### src/rtl/id_stream_sched_pkg.sv
// ---------------------------------------------------------------------------
// id_stream_sched_pkg : shared encodings and char-class helpers.  Rev 1.0
// ---------------------------------------------------------------------------
`default_nettype none
package id_stream_sched_pkg;

  typedef enum logic [1:0] {
    IDLE   = 2'd0,
    STREAM = 2'd1,
    DRAIN  = 2'd2,
    REPORT = 2'd3
  } sched_state_e;

  typedef enum logic [1:0] {
    S0 = 2'd0,
    S1 = 2'd1,
    S2 = 2'd2
  } core_state_e;

  function automatic logic is_letter(input logic [7:0] c);
    return ((c >= 8'h61) && (c <= 8'h7A)) || ((c >= 8'h41) && (c <= 8'h5A));
  endfunction

  function automatic logic is_digit(input logic [7:0] c);
    return (c >= 8'h30) && (c <= 8'h39);
  endfunction

endpackage
`default_nettype wire

### src/rtl/id_stream_sched_if.sv
// ---------------------------------------------------------------------------
// id_stream_sched_if : request/result bundle between sources and scheduler.  Rev 1.0
// ---------------------------------------------------------------------------
`default_nettype none
interface id_stream_sched_if #(
  parameter int NREQ  = 2,
  parameter int SRC_W = 1,
  parameter int CNT_W = 8
);
  logic [NREQ-1:0]   req_valid;
  logic [8*NREQ-1:0] req_char;
  logic [NREQ-1:0]   req_last;
  logic [NREQ-1:0]   req_ready;
  logic              res_valid;
  logic [SRC_W-1:0]  res_src;
  logic [CNT_W-1:0]  res_count;
  logic              res_hit;
  logic              busy;

  modport master (
    output req_valid, req_char, req_last,
    input  req_ready, res_valid, res_src, res_count, res_hit, busy
  );

  modport slave (
    input  req_valid, req_char, req_last,
    output req_ready, res_valid, res_src, res_count, res_hit, busy
  );
endinterface
`default_nettype wire

### src/rtl/id_match_core.sv
// ---------------------------------------------------------------------------
// id_match_core : letters-then-digits recognizer with enable and sync clear.  Rev 1.0
// ---------------------------------------------------------------------------
`default_nettype none
module id_match_core
  import id_stream_sched_pkg::*;
(
  input  logic       clk,
  input  logic       reset,
  input  logic       en,
  input  logic       clr,
  input  logic [7:0] ch,
  output logic       out
);

  core_state_e state_q, state_d;
  logic        out_q, out_d;

  always_comb begin
    state_d = state_q;
    out_d   = out_q;
    if (clr) begin
      state_d = S0;
      out_d   = 1'b0;
    end else if (en) begin
      if (is_letter(ch)) begin
        state_d = S1;
        out_d   = 1'b0;
      end else if (is_digit(ch) && (state_q != S0)) begin
        state_d = S2;
        out_d   = 1'b1;
      end else begin
        state_d = S0;
        out_d   = 1'b0;
      end
    end
  end

  always_ff @(posedge clk or posedge reset) begin
    if (reset) begin
      state_q <= S0;
      out_q   <= 1'b0;
    end else begin
      state_q <= state_d;
      out_q   <= out_d;
    end
  end

  assign out = out_q;

endmodule
`default_nettype wire

### src/rtl/id_stream_sched.sv
// ---------------------------------------------------------------------------
// id_stream_sched : round-robin sharing of one id_match_core across NREQ streams.  Rev 1.0
// ---------------------------------------------------------------------------
`default_nettype none
module id_stream_sched
  import id_stream_sched_pkg::*;
#(
  parameter int NREQ  = 2,
  parameter int SRC_W = 1,
  parameter int CNT_W = 8
) (
  input  logic             clk,
  input  logic             reset,
  id_stream_sched_if.slave bus
);

  localparam logic [SRC_W:0]   c_nreq     = (SRC_W+1)'(NREQ);
  localparam logic [SRC_W-1:0] c_last_src = SRC_W'(NREQ - 1);
  localparam logic [CNT_W-1:0] c_cnt_max  = '1;

  sched_state_e     state_q, state_d;
  logic [SRC_W-1:0] rr_q, rr_d, grant_q, grant_d, pick;
  logic [CNT_W-1:0] cnt_q, cnt_d;
  logic             prev_q, prev_d;
  logic [SRC_W:0]   idx;
  logic             pick_ok, g_valid, g_last, accept, core_clr, core_out, match_ev;
  logic [7:0]       g_char;

  // First valid source at or after the pointer, wrapping.
  always_comb begin
    pick    = rr_q;
    pick_ok = 1'b0;
    idx     = '0;
    for (int k = 0; k < NREQ; k++) begin
      idx = {1'b0, rr_q} + (SRC_W+1)'(k);
      if (idx >= c_nreq) idx = idx - c_nreq;
      if (!pick_ok && bus.req_valid[idx[SRC_W-1:0]]) begin
        pick_ok = 1'b1;
        pick    = idx[SRC_W-1:0];
      end
    end
  end

  always_comb begin
    g_valid       = 1'b0;
    g_last        = 1'b0;
    g_char        = 8'h00;
    bus.req_ready = '0;
    for (int i = 0; i < NREQ; i++) begin
      if (grant_q == SRC_W'(i)) begin
        g_valid          = bus.req_valid[i];
        g_last           = bus.req_last[i];
        g_char           = bus.req_char[8*i +: 8];
        bus.req_ready[i] = (state_q == STREAM);
      end
    end
  end

  assign accept   = (state_q == STREAM) && g_valid;
  assign core_clr = (state_q == IDLE) && pick_ok;
  // Core output only moves on an accepted char, so a rise is exactly one match event.
  assign match_ev = core_out && !prev_q;

  id_match_core u_core (
    .clk   (clk),
    .reset (reset),
    .en    (accept),
    .clr   (core_clr),
    .ch    (g_char),
    .out   (core_out)
  );

  always_comb begin
    state_d = state_q;
    rr_d    = rr_q;
    grant_d = grant_q;
    cnt_d   = cnt_q;
    prev_d  = core_clr ? 1'b0 : core_out;
    if (((state_q == STREAM) || (state_q == DRAIN)) && match_ev && (cnt_q != c_cnt_max))
      cnt_d = cnt_q + 1'b1;
    unique case (state_q)
      IDLE: begin
        if (pick_ok) begin
          grant_d = pick;
          cnt_d   = '0;
          state_d = STREAM;
        end
      end
      STREAM:  if (accept && g_last) state_d = DRAIN;
      DRAIN:   state_d = REPORT;
      REPORT: begin
        rr_d    = (grant_q == c_last_src) ? '0 : grant_q + 1'b1;
        state_d = IDLE;
      end
      default: state_d = IDLE;
    endcase
  end

  always_ff @(posedge clk or posedge reset) begin
    if (reset) begin
      state_q <= IDLE;
      rr_q    <= '0;
      grant_q <= '0;
      cnt_q   <= '0;
      prev_q  <= 1'b0;
    end else begin
      state_q <= state_d;
      rr_q    <= rr_d;
      grant_q <= grant_d;
      cnt_q   <= cnt_d;
      prev_q  <= prev_d;
    end
  end

  assign bus.res_valid = (state_q == REPORT);
  assign bus.res_src   = bus.res_valid ? grant_q : '0;
  assign bus.res_count = bus.res_valid ? cnt_q : '0;
  assign bus.res_hit   = bus.res_valid && (cnt_q != '0);
  assign bus.busy      = (state_q != IDLE);

endmodule
`default_nettype wire

### src/flat_wrapper.sv
// flat-port wrapper written by rule: the top's interface ports become plain ports
module id_stream_sched_flat import id_stream_sched_pkg::*;
#(
  parameter int NREQ  = 2,
  parameter int SRC_W = 1,
  parameter int CNT_W = 8
)
  (clk, reset, bus_req_valid, bus_req_char, bus_req_last, bus_req_ready, bus_res_valid, bus_res_src, bus_res_count, bus_res_hit, bus_busy);
  id_stream_sched_if #(.NREQ(NREQ), .SRC_W(SRC_W), .CNT_W(CNT_W)) bus_i ();
  input  logic clk;
  input  logic reset;
  input wire logic [$bits(bus_i.req_valid)-1:0] bus_req_valid;
  input wire logic [$bits(bus_i.req_char)-1:0] bus_req_char;
  input wire logic [$bits(bus_i.req_last)-1:0] bus_req_last;
  output wire logic [$bits(bus_i.req_ready)-1:0] bus_req_ready;
  output wire logic [$bits(bus_i.res_valid)-1:0] bus_res_valid;
  output wire logic [$bits(bus_i.res_src)-1:0] bus_res_src;
  output wire logic [$bits(bus_i.res_count)-1:0] bus_res_count;
  output wire logic [$bits(bus_i.res_hit)-1:0] bus_res_hit;
  output wire logic [$bits(bus_i.busy)-1:0] bus_busy;
  assign bus_i.req_valid = bus_req_valid;
  assign bus_i.req_char = bus_req_char;
  assign bus_i.req_last = bus_req_last;
  assign bus_req_ready = bus_i.req_ready;
  assign bus_res_valid = bus_i.res_valid;
  assign bus_res_src = bus_i.res_src;
  assign bus_res_count = bus_i.res_count;
  assign bus_res_hit = bus_i.res_hit;
  assign bus_busy = bus_i.busy;
  id_stream_sched #(.NREQ(NREQ), .SRC_W(SRC_W), .CNT_W(CNT_W)) u_core (.clk(clk), .reset(reset), .bus(bus_i));
endmodule
### config.mk
export PLATFORM = asap7
export DESIGN_NAME = id_stream_sched_flat
export DESIGN_NICKNAME = d
export VERILOG_FILES = /design/src/rtl/id_stream_sched_pkg.sv /design/src/rtl/id_stream_sched_if.sv /design/src/rtl/id_match_core.sv /design/src/rtl/id_stream_sched.sv /design/src/flat_wrapper.sv
export SDC_FILE = /design/constraint.sdc
export NUM_CORES = 1
export LEC_CHECK = 0
export ABC_CLOCK_PERIOD_IN_PS = 370
export BUFFER_PORTS_ARGS = -buffer_cell BUFx4_ASAP7_75t_R
export CAP_MARGIN = 20
export CORE_UTILIZATION = 40
export CORNER = BC
export CTS_CLUSTER_DIAMETER = 40
export DETAILED_ROUTE_END_ITERATION = 8
export PLACE_DENSITY = 0.71
export SLEW_MARGIN = 20
export SYNTH_ARGS = -nofsm -noshare
export SYNTH_HDL_FRONTEND = slang
export SYNTH_SLANG_ARGS = --single-unit
### constraint.sdc
# times in ps, capacitances in fF
create_clock -name clk -period 370 [get_ports clk]
set_input_delay 37 -clock clk [delete_from_list [all_inputs] [get_ports clk]]
set_output_delay 37 -clock clk [all_outputs]
set_load 0.5 [all_outputs]
==> results of run 1 <==
## cell usage in the layout, fill, tap and decap left out, types with 3 or more instances in the layout
cell type,synthesis,layout
OR2x2,8,8
AND2x2,8,8
OAI21x1,8,8
AO21x1,5,5
OR3x1,7,7
AOI21x1,3,3
OR4x1,5,5
TIEHIx1,1,15
OA21x2,3,3
OR5x1,3,3
BUFx4,0,35
OA211x2,5,5
AND3x2,3,3
NAND2x1,5,5
BUFx2,3,4
NOR2x1,14,14
DFFASRHQNx1,15,15
INVx1,10,10
## cells by family after synthesis
family | count (synthesis)
and+or+nand+nor | 62
buffers and inverters | 17
DFF | 15
xor gates and xnor gates | 1
AOI/OAI and AO/OA | 30
other | 1
## layout make-up
class	count	area share [%]
tap	46	6.23
inverter	10	2.03
sequential	15	26.4
timing repair buffer	35	16.6
tie	15	3.05
multi-input combinational	93	44.3
clock buffer	4	1.35
## worst paths after layout
kind / from / endpoint / slack (ps) / cells after the start
worst min-delay path: bus_req_valid[1] / u_core.grant_q / 24 / 2
worst min register to register: u_core.rr_q / u_core.rr_q / 42 / 1
worst max-delay path: u_core.grant_q / bus_req_ready[1] / 139 / 3
max in group asynchronous: reset / u_core.cnt_q[7] / 324 / 2
worst max register to register: u_core.grant_q / u_core.u_core.state_q[1] / 159 / 4
min in group asynchronous: reset / u_core.prev_q / 28 / 2
## metrics by stage
stage	area (um2)	total power, mW	setup slack (ps)
floorplan	17.0	0.244	198
global placement	21.2	0.269	165
detailed placement	21.2	0.271	162
CTS	21.5	0.305	139
global route	21.5	0.317	134
finish	21.5	0.306	139
## state kept, by name, indices dropped and copies added (netlist names)
register and cells:
u_core.cnt_q 8, u_core.state_q 2, u_core.u_core.state_q 2, u_core.grant_q 1
u_core.prev_q 1, u_core.rr_q 1
## routing by layer
layer	vias to the layer above	global-route usage, %	routed length [um]
M1	521	-	-
M2	718	12.6	124
M3	89	12.8	168
M4	14	3.18	39
M5	0	2.77	17
M6	0	0	0
M7	-	0	0
## power by group through the flow
| stage | Combinational, mW | Clock (mW) | Sequential [mW] |
|---|---|---|---|
| 2_1_floorplan | 0.161 | 0 | 0.0823 |
| 5_1_grt | 0.177 | 0.0369 | 0.102 |
| 3_3_place_gp | 0.168 | 0 | 0.102 |
| 4_1_cts | 0.170 | 0.0348 | 0.101 |
| 6_report | 0.170 | 0.0347 | 0.101 |
| 3_5_place_dp | 0.169 | 0 | 0.102 |
==> run metrics, run 1 <==
run status=finished clean; First DRT Iteration DRCs=17; relative contribution of combinational cells to total power=55.6%; remaining routing DRC violations=0; synthesized-area fraction occupied by adder cells=0%; footprint of the multi-input gates=9.55 um2; final HPWL from detailed placement=280 um; number of buffers between clock root and the deepest sink=2; Final Slew Violations=0; basic-gate share of the synthesized area counting and, or, nand and nor cells=35.6%; Overflow after GRT=0; unrepaired setup endpoints after global routing=false; number of endpoints with negative hold slack in the final report=0; critical path endpoint category=output pin; Clk pwr share=between 10% and 20%; final net count=195; post-detailed-route wirelength per cell=about 1.6 um; TritonCTS clock tree=built; area of the core=39.6 um2; yosys synthesis warning count=1; cells along the critical path=INVx1, AND3x1, BUFx4; CTS HTree Levels=1; time the final worst path needs with I/O delays and setup=between 200 and 250 ps; Post-synth top flop=DFFASRHQNx1; number of global-route vias before repair=1329; final core utilization=a little over half; leakage power=around 12 nW; total global-route track usage=between 6 and 7%; TNS Setup=0 ps; horizontal die dimension=8.40 um; total number of clock tree sinks=15; global-route wire length before repair=572 um; I/O pin count=36; average vias per placed instance=6.16; slew at the pin closest to its max-slew limit=93.6 ps; cell with the most instances after synthesis=DFFASRHQNx1; DIE HEIGHT=~8.4 um; total iterations of the first detailed-routing run=2; Area Overhead vs Synth=31.3%; asr flop ratio synth=between 90% and 100%; clock root buffer master=BUFx2; minimum hold slack=around 24 ps; flip-flop and latch count after synthesis=15; internal power consumption=0.166 mW; crit share post-route=62.5%; Vias=around 1300; Max Clk Rate=4.32 GHz; number of CTS-inserted buffers=3; share of the synthesized area in the top cell type=34.7%; startpoint-to-endpoint class of the critical path=reg -> out; family with the most delay on the worst path=flip-flops; category of the worst setup path launch point=flip-flop; critical path arrival=just under 200 ps; share of the yosys chip area belonging to registers=between 30% and 40%; Switching Share=a little under half; remaining max-slew budget at the tightest pin=70.7%; number of resized instances in the post-cts repair step=0; Commonest cells post-synth=DFFASRHQNx1 (15), NOR2x1 (14), INVx1 (10); cell type with the highest aggregate area in the netlist=DFFASRHQNx1; final wirelength=about 350 um; Initial Utilization=between 40% and 50%; post-CTS setup buffer count=0; row count=23; number of hold-repair buffers added at the cts stage=0; placer congestion estimate=just under 0.5; fill cell instance count of the final layout=around 230; ranking of synthesized cells by area=DFFASRHQNx1 (35%), NOR2x1 (7.5%), OAI21x1 (5.7%), AND2x2 (4.3%), OR2x2 (4.3%); non-filler cells in the finished layout=around 220; power per unit of standard cell area=14200 mW/mm2; maximum clock skew at final layout=2.81 ps; combined area of all synthesized cells=between 15 and 20 um2; share of the synthesized area in compound gates (AO/OA/AOI/OAI)=a little over a fifth; Peak supply drop=3.61 mV; mean post-synth cell area=roughly 0.13 um2; number of placed instances with taps included=approximately 210; xor and xnor area share after synthesis=1.07%; critical path buffer and inverter count=2; count of antenna diodes in the layout=0; count of max-cap constraint violations=0; count of mapped cells out of synthesis=126; IO Port Bufs=35; sequential power share=33.0%; hold crit path type=in -> reg; antenna-violating nets left=0; Netlist cell types=30; largest net degree at the start of global routing=16; footprint of the flip-flops and latches=between 5 and 6 um2; largest driver fanout on the critical path=13; Critical Path RT=roughly 330 ps; largest family of logic cells by synthesized area=simple AND/OR/NAND/NOR gates; power spent charging and discharging nets=around 0.14 mW; slowest stage cell on the critical path=DFFASRHQNx1; endpoints failing setup=0; full die area=between 70 and 80 um2; Reg clk slew, reported paths=about 21 ps; fraction of final layout cells with drive strength greater than 1=slightly above 40%; largest incremental delay on the critical path=74 ps; clock network latency to the later pin of the worst-skew pair=about 32 ps
Note: power is estimated with default switching activity, not from simulation.
==> inputs of run 2 (changes only) <==
- ABC_AREA: default -> 1
- ABC_CLOCK_PERIOD_IN_PS: 370 -> 230
- PLACE_DENSITY: 0.71 -> 0.69
- clock period: 370 -> 230 ps (I/O delays scaled with it)
==> run 2 against run 1 <==
Setup slack got worse by 120 ps; cell area increased by 16%; clock skew decreased by 0.75 ps; critical path type unchanged; critical endpoint is now bus_res_hit.
==> run metrics, run 2 <==
clock network latency to the later pin of the worst-skew pair=~32 ps; First DRT Iteration DRCs=10; largest net degree at the start of global routing=23; I/O pin count=36; row count=25; hold crit path type=in -> reg; number of CTS-inserted buffers=3; flip-flop and latch count after synthesis=15; full die area=80.9 um2; number of hold-repair buffers added at the cts stage=0; number of resized instances in the post-cts repair step=0; asr flop ratio synth=100%; number of endpoints with negative hold slack in the final report=0; placer congestion estimate=between 0.4 and 0.5; final HPWL from detailed placement=about 280 um; Peak supply drop=5.25 mV; largest driver fanout on the critical path=10; commonest non-fill, non-tap cell in the layout=BUFx4; cell type with the highest aggregate area in the netlist=DFFASRHQNx1; TNS Setup=0 ps; area of all placed cells without fillers=25.0 um2; overall power=0.596 mW; count of mapped cells out of synthesis=between 150 and 200; critical path endpoint category=output pin; Initial Utilization=41.6%; crit share post-route=between 90% and 100%; number of global-route vias before repair=about 1400; ranking of synthesized cells by area=DFFASRHQNx1 (29%), NAND2x1 (13%), NOR2x1 (9.4%), AOI21x1 (8.9%), AND2x2 (7.1%); Max Clk Rate=4.65 GHz; max FFs per register=8; cells along the critical path=NOR2x1, INVx1, AOI21x1, BUFx4; area of the core=around 47 um2; IO Port Bufs=35; TritonCTS clock tree=built; final wirelength=about 340 um; startpoint-to-endpoint class of the critical path=reg -> out; remaining max-slew budget at the tightest pin=slightly above 70%; most frequent cells in the layout=BUFx4 (35), NAND2x1 (30), INVx1 (27); post-detailed-route wirelength per cell=~1.3 um; Vias=between 1000 and 1500; Netlist cell types=25; count of max-cap constraint violations=0; Reg clk slew, reported paths=around 19 ps; combined area of all synthesized cells=between 15 and 20 um2; leakage power=between 10 and 15 nW; wire length on M4=between 20 and 30 um; slowest stage cell on the critical path=DFFASRHQNx1; Final Slew Violations=0; count of antenna diodes in the layout=0; antenna-violating nets left=0; register with the highest flop count=u_core.cnt_q; average vias per placed instance=approximately 5.3; total number of clock tree sinks=15; Commonest cells post-synth=NAND2x1 (30), INVx1 (27), NOR2x1 (21); total routed wire length on the M2 layer=132 um; largest incremental delay on the critical path=approximately 66 ps; CTS HTree Levels=1; Post-synth top flop=DFFASRHQNx1; total global-route track usage=~5.7%; share of the synthesized area in the top cell type=between 20 and 30%; post-CTS setup buffer count=0; total iterations of the first detailed-routing run=2; fraction of final layout cells with drive strength greater than 1=roughly a third; Critical Path RT=around 210 ps; Area Overhead vs Synth=27.8%; unrepaired setup endpoints after global routing=false; biggest registers after layout=u_core.cnt_q x8, u_core.state_q x2, u_core.u_core.state_q x2; mean post-synth cell area=about 0.12 um2; slew at the pin closest to its max-slew limit=92.7 ps; time the final worst path needs with I/O delays and setup=approximately 220 ps; yosys synthesis warning count=1; clock root buffer master=BUFx2; remaining routing DRC violations=0; maximum clock skew at final layout=approximately 2.1 ps; final core utilization=roughly 53%; cell with the most instances after synthesis=NAND2x1; global-route wire length before repair=around 580 um; DIE HEIGHT=about 9 um; endpoints failing setup=0; power per unit of standard cell area=23800 mW/mm2; Overflow after GRT=0; share of the yosys chip area belonging to registers=29.0%; category of the worst setup path launch point=flip-flop; final net count=between 200 and 250; critical path arrival=192 ps; M3 layer wire length in the routed design=153 um; number of buffers between clock root and the deepest sink=2; run status=finished clean; horizontal die dimension=between 8 and 9 um; cell area after placement=approximately 25 um2
## run 2: cell count changes in the layout (fill, tap and decap cells not counted), moves of 5 or more
cell     previous run  this run
NOR2x2              0         6
INVx1              10        27
OR4x1               5         0
AOI21x1             3        15
AND2x2              8        16
NOR2x1             14        21
OR2x2               8         1
OR3x1               7         1
NAND2x1             5        30
OA211x2             5         0
## run 2: kinds of logic after synthesis
family	share of synthesized area [%]
compound gates	17.7
xor+xnor	0.894
buf+inv	10.1
flops	29.0
other cells	0.223
simple gates	42.1
## run 2: worst paths after layout
check                                   to  depth (start not counted)  slack [ps]                     start
setup / recovery               bus_res_hit                          4          15         u_core.state_q[1]
hold / removal              u_core.grant_q                          2          11          bus_req_valid[1]
setup reg to reg           u_core.cnt_q[6]                          6          44         u_core.state_q[1]
hold reg to reg              u_core.prev_q                          1          40  u_core.u_core.state_q[1]
max in group asynchronous    u_core.prev_q                          2         199                     reset
min in group asynchronous   u_core.grant_q                          2          14                     reset
## run 2: layer usage
| layer | GRT usage (%) | up-vias | part of all wire, % |
|---|---|---|---|
| M6 | 0 | 0 | 0 |
| M7 | 0 | - | 0 |
| M4 | 1.73 | 25 | 8.6 |
| M1 | - | 594 | - |
| M3 | 10.2 | 65 | 45 |
| M2 | 12.7 | 743 | 39 |
| M5 | 3.35 | 0 | 7.1 |
## run 2: worst max-delay path: cells and delay by family (launching register included)
family | cells | cell delay [ps]
compound gates | 1 | 13
simple gates | 1 | 37
buf+inv | 2 | 43
flops | 1 | 66
## run 2: layout make-up
| type | instances | area, um2 |
|---|---|---|
| tap | 50 | 1.46 |
| timing repair buffer | 36 | 3.72 |
| multi-input combinational | 118 | 11.9 |
| sequential | 15 | 5.69 |
| inverter | 29 | 1.33 |
| fill | 278 | 22.0 |
| tie | 15 | 0.656 |
| clock buffer | 4 | 0.292 |
## run 2: where the power goes
group | switching, mW | internal (mW)
combinational | 0.234 | 0.167
sequential | 0.0305 | 0.110
clock | 0.0316 | 0.0232
## run 2: metrics by stage
step           cells  hold slack, ps  setup slack, ps
2_1_floorplan    181            27.6             64.5
3_3_place_gp     263            39.7             49.4
3_5_place_dp     263            39.9             46.6
4_1_cts          267            10.7             13.2
5_1_grt          267            9.31             4.88
6_report         267            11.3             14.8
==> inputs of run 3 (changes only) <==
- CORE_UTILIZATION: 40 -> 30
- PLACE_DENSITY: 0.69 -> 0.57
==> run 3 against run 2 <==
Global-route usage down 0.92 points; fmax down 0.46%; largest cell class unchanged; worst hold slack worse by 1.8 ps; sequential power about the same; combinational power about the same; sequential share of layout area down 0.30 points; total power up 3.9%; critical path type unchanged.
==> run metrics, run 3 (same netlist as run 2, synthesis figures left out) <==
full die area=around 100 um2; max FFs per register=8; final wirelength=356 um; slew at the pin closest to its max-slew limit=approximately 97 ps; largest driver fanout on the critical path=10; post-detailed-route wirelength per cell=1.29 um; startpoint of the most critical setup path=u_core.state_q[1]; row count=29; overall power=just over 0.6 mW; number of resized instances in the post-cts repair step=0; clock network latency to the later pin of the worst-skew pair=approximately 33 ps; average vias per placed instance=5.24; total iterations of the first detailed-routing run=4; number of hold-repair buffers added at the cts stage=0; crit share post-route=a little over nine tenths; TNS Setup=0 ps; clock root buffer master=BUFx2; largest net degree at the start of global routing=23; TritonCTS clock tree=built; total global-route track usage=4.76%; maximum clock skew at final layout=about 2.5 ps; final HPWL from detailed placement=about 300 um; critical path arrival=around 190 ps; global-route wire length before repair=about 610 um; startpoint-to-endpoint class of the critical path=reg -> out; total number of clock tree sinks=15; critical path endpoint category=output pin; placer congestion estimate=0.522; Critical Path RT=207 ps; biggest registers after layout=u_core.cnt_q x8, u_core.state_q x2, u_core.u_core.state_q x2; Reg clk slew, reported paths=22 ps; count of antenna diodes in the layout=0; Final Slew Violations=0; wire length on M4=24 um; final net count=240; Max Clk Rate=around 4.6 GHz; commonest non-fill, non-tap cell in the layout=BUFx4; hold crit path type=in -> reg; non-filler cells in the finished layout=~280; remaining routing DRC violations=0; Initial Utilization=between 30% and 40%; time the final worst path needs with I/O delays and setup=about 220 ps; fill cell instance count of the final layout=364; unrepaired setup endpoints after global routing=false; Placement Setup Slack=between 40 and 50 ps; DIE HEIGHT=slightly above 10 um; number of endpoints with negative hold slack in the final report=0; First DRT Iteration DRCs=21; number of CTS-inserted buffers=3; total routed wire length on the M2 layer=~140 um; Hold Crit Start=bus_req_valid[1]; leakage power=around 14 nW; category of the worst setup path launch point=flip-flop; M3 layer wire length in the routed design=162 um; footprint of the flip-flops and latches=5.69 um2; footprint of the multi-input gates=11.9 um2; register with the highest flop count=u_core.cnt_q; number of placed instances with taps included=271; setup slack of the critical path after layout=~14 ps; antenna-violating nets left=0; horizontal die dimension=between 10 and 15 um; remaining max-slew budget at the tightest pin=between 60% and 70%; fraction of final layout cells with drive strength greater than 1=between 30% and 40%; startpoint of the worst-slack reg-to-reg timing path=u_core.state_q[1]; Overflow after GRT=0; area of the core=between 60 and 70 um2; number of buffers between clock root and the deepest sink=2; CTS HTree Levels=1; endpoints failing setup=0; Vias=between 1000 and 1500; most frequent cells in the layout=BUFx4 (35), NAND2x1 (30), INVx1 (27); Area Overhead vs Synth=29.5%; I/O pin count=36; count of max-cap constraint violations=0; post-CTS setup buffer count=0; number of global-route vias before repair=between 1000 and 1500; run status=finished clean; power per unit of standard cell area=24400 mW/mm2; Peak supply drop=4.86 mV; IO Port Bufs=35
run 3: worst paths after layout:
kind | slack [ps] | endpoint | depth (start not counted)
max in group asynchronous | 198 | u_core.cnt_q[5] | 2
min | 9 | u_core.grant_q | 2
min in group asynchronous | 14 | u_core.rr_q | 2
min reg2reg | 40 | u_core.prev_q | 1
max reg2reg | 45 | u_core.cnt_q[4] | 5
max | 14 | bus_res_hit | 4
run 3: layer usage:
| metal | share of wire [%] | track usage [%] | up-vias |
|---|---|---|---|
| M4 | 6.7 | 1.50 | 29 |
| M6 | 0 | 0 | 0 |
| M2 | 40 | 10.9 | 750 |
| M3 | 46 | 8.51 | 67 |
| M7 | 0 | 0 | - |
| M1 | - | - | 595 |
| M5 | 7.3 | 2.45 | 0 |
run 3: worst max-delay path, cell delays in order (launching register included):
cell	delay, ps
DFFASRHQNx1	66
NOR2x1	36
INVx1	24
AOI21x1	14
BUFx4	19
run 3: power by group:
part	switching, mW	internal, mW
logic	0.234	0.164
registers	0.0297	0.110
clock network	0.0344	0.0469
run 3: area by class of cell:
type / instances / area share [%]
Inverter: 29 / 5.23
Tie cell: 15 / 2.59
Multi-Input combinational cell: 118 / 46.9
Sequential cell: 15 / 22.4
Clock buffer: 4 / 1.78
Tap cell: 58 / 6.67
Timing Repair Buffer: 36 / 14.4
run 3: stage by stage:
stage          hold slack (ps)  area (um2)  utilization [%]
2_1_floorplan             27.6        20.2                -
3_3_place_gp              39.8        24.9             39.5
3_5_place_dp              39.8        24.9             39.5
4_1_cts                   8.53        25.4             40.2
5_1_grt                   7.48        25.4             40.2
6_report                  9.47        25.4             40.2
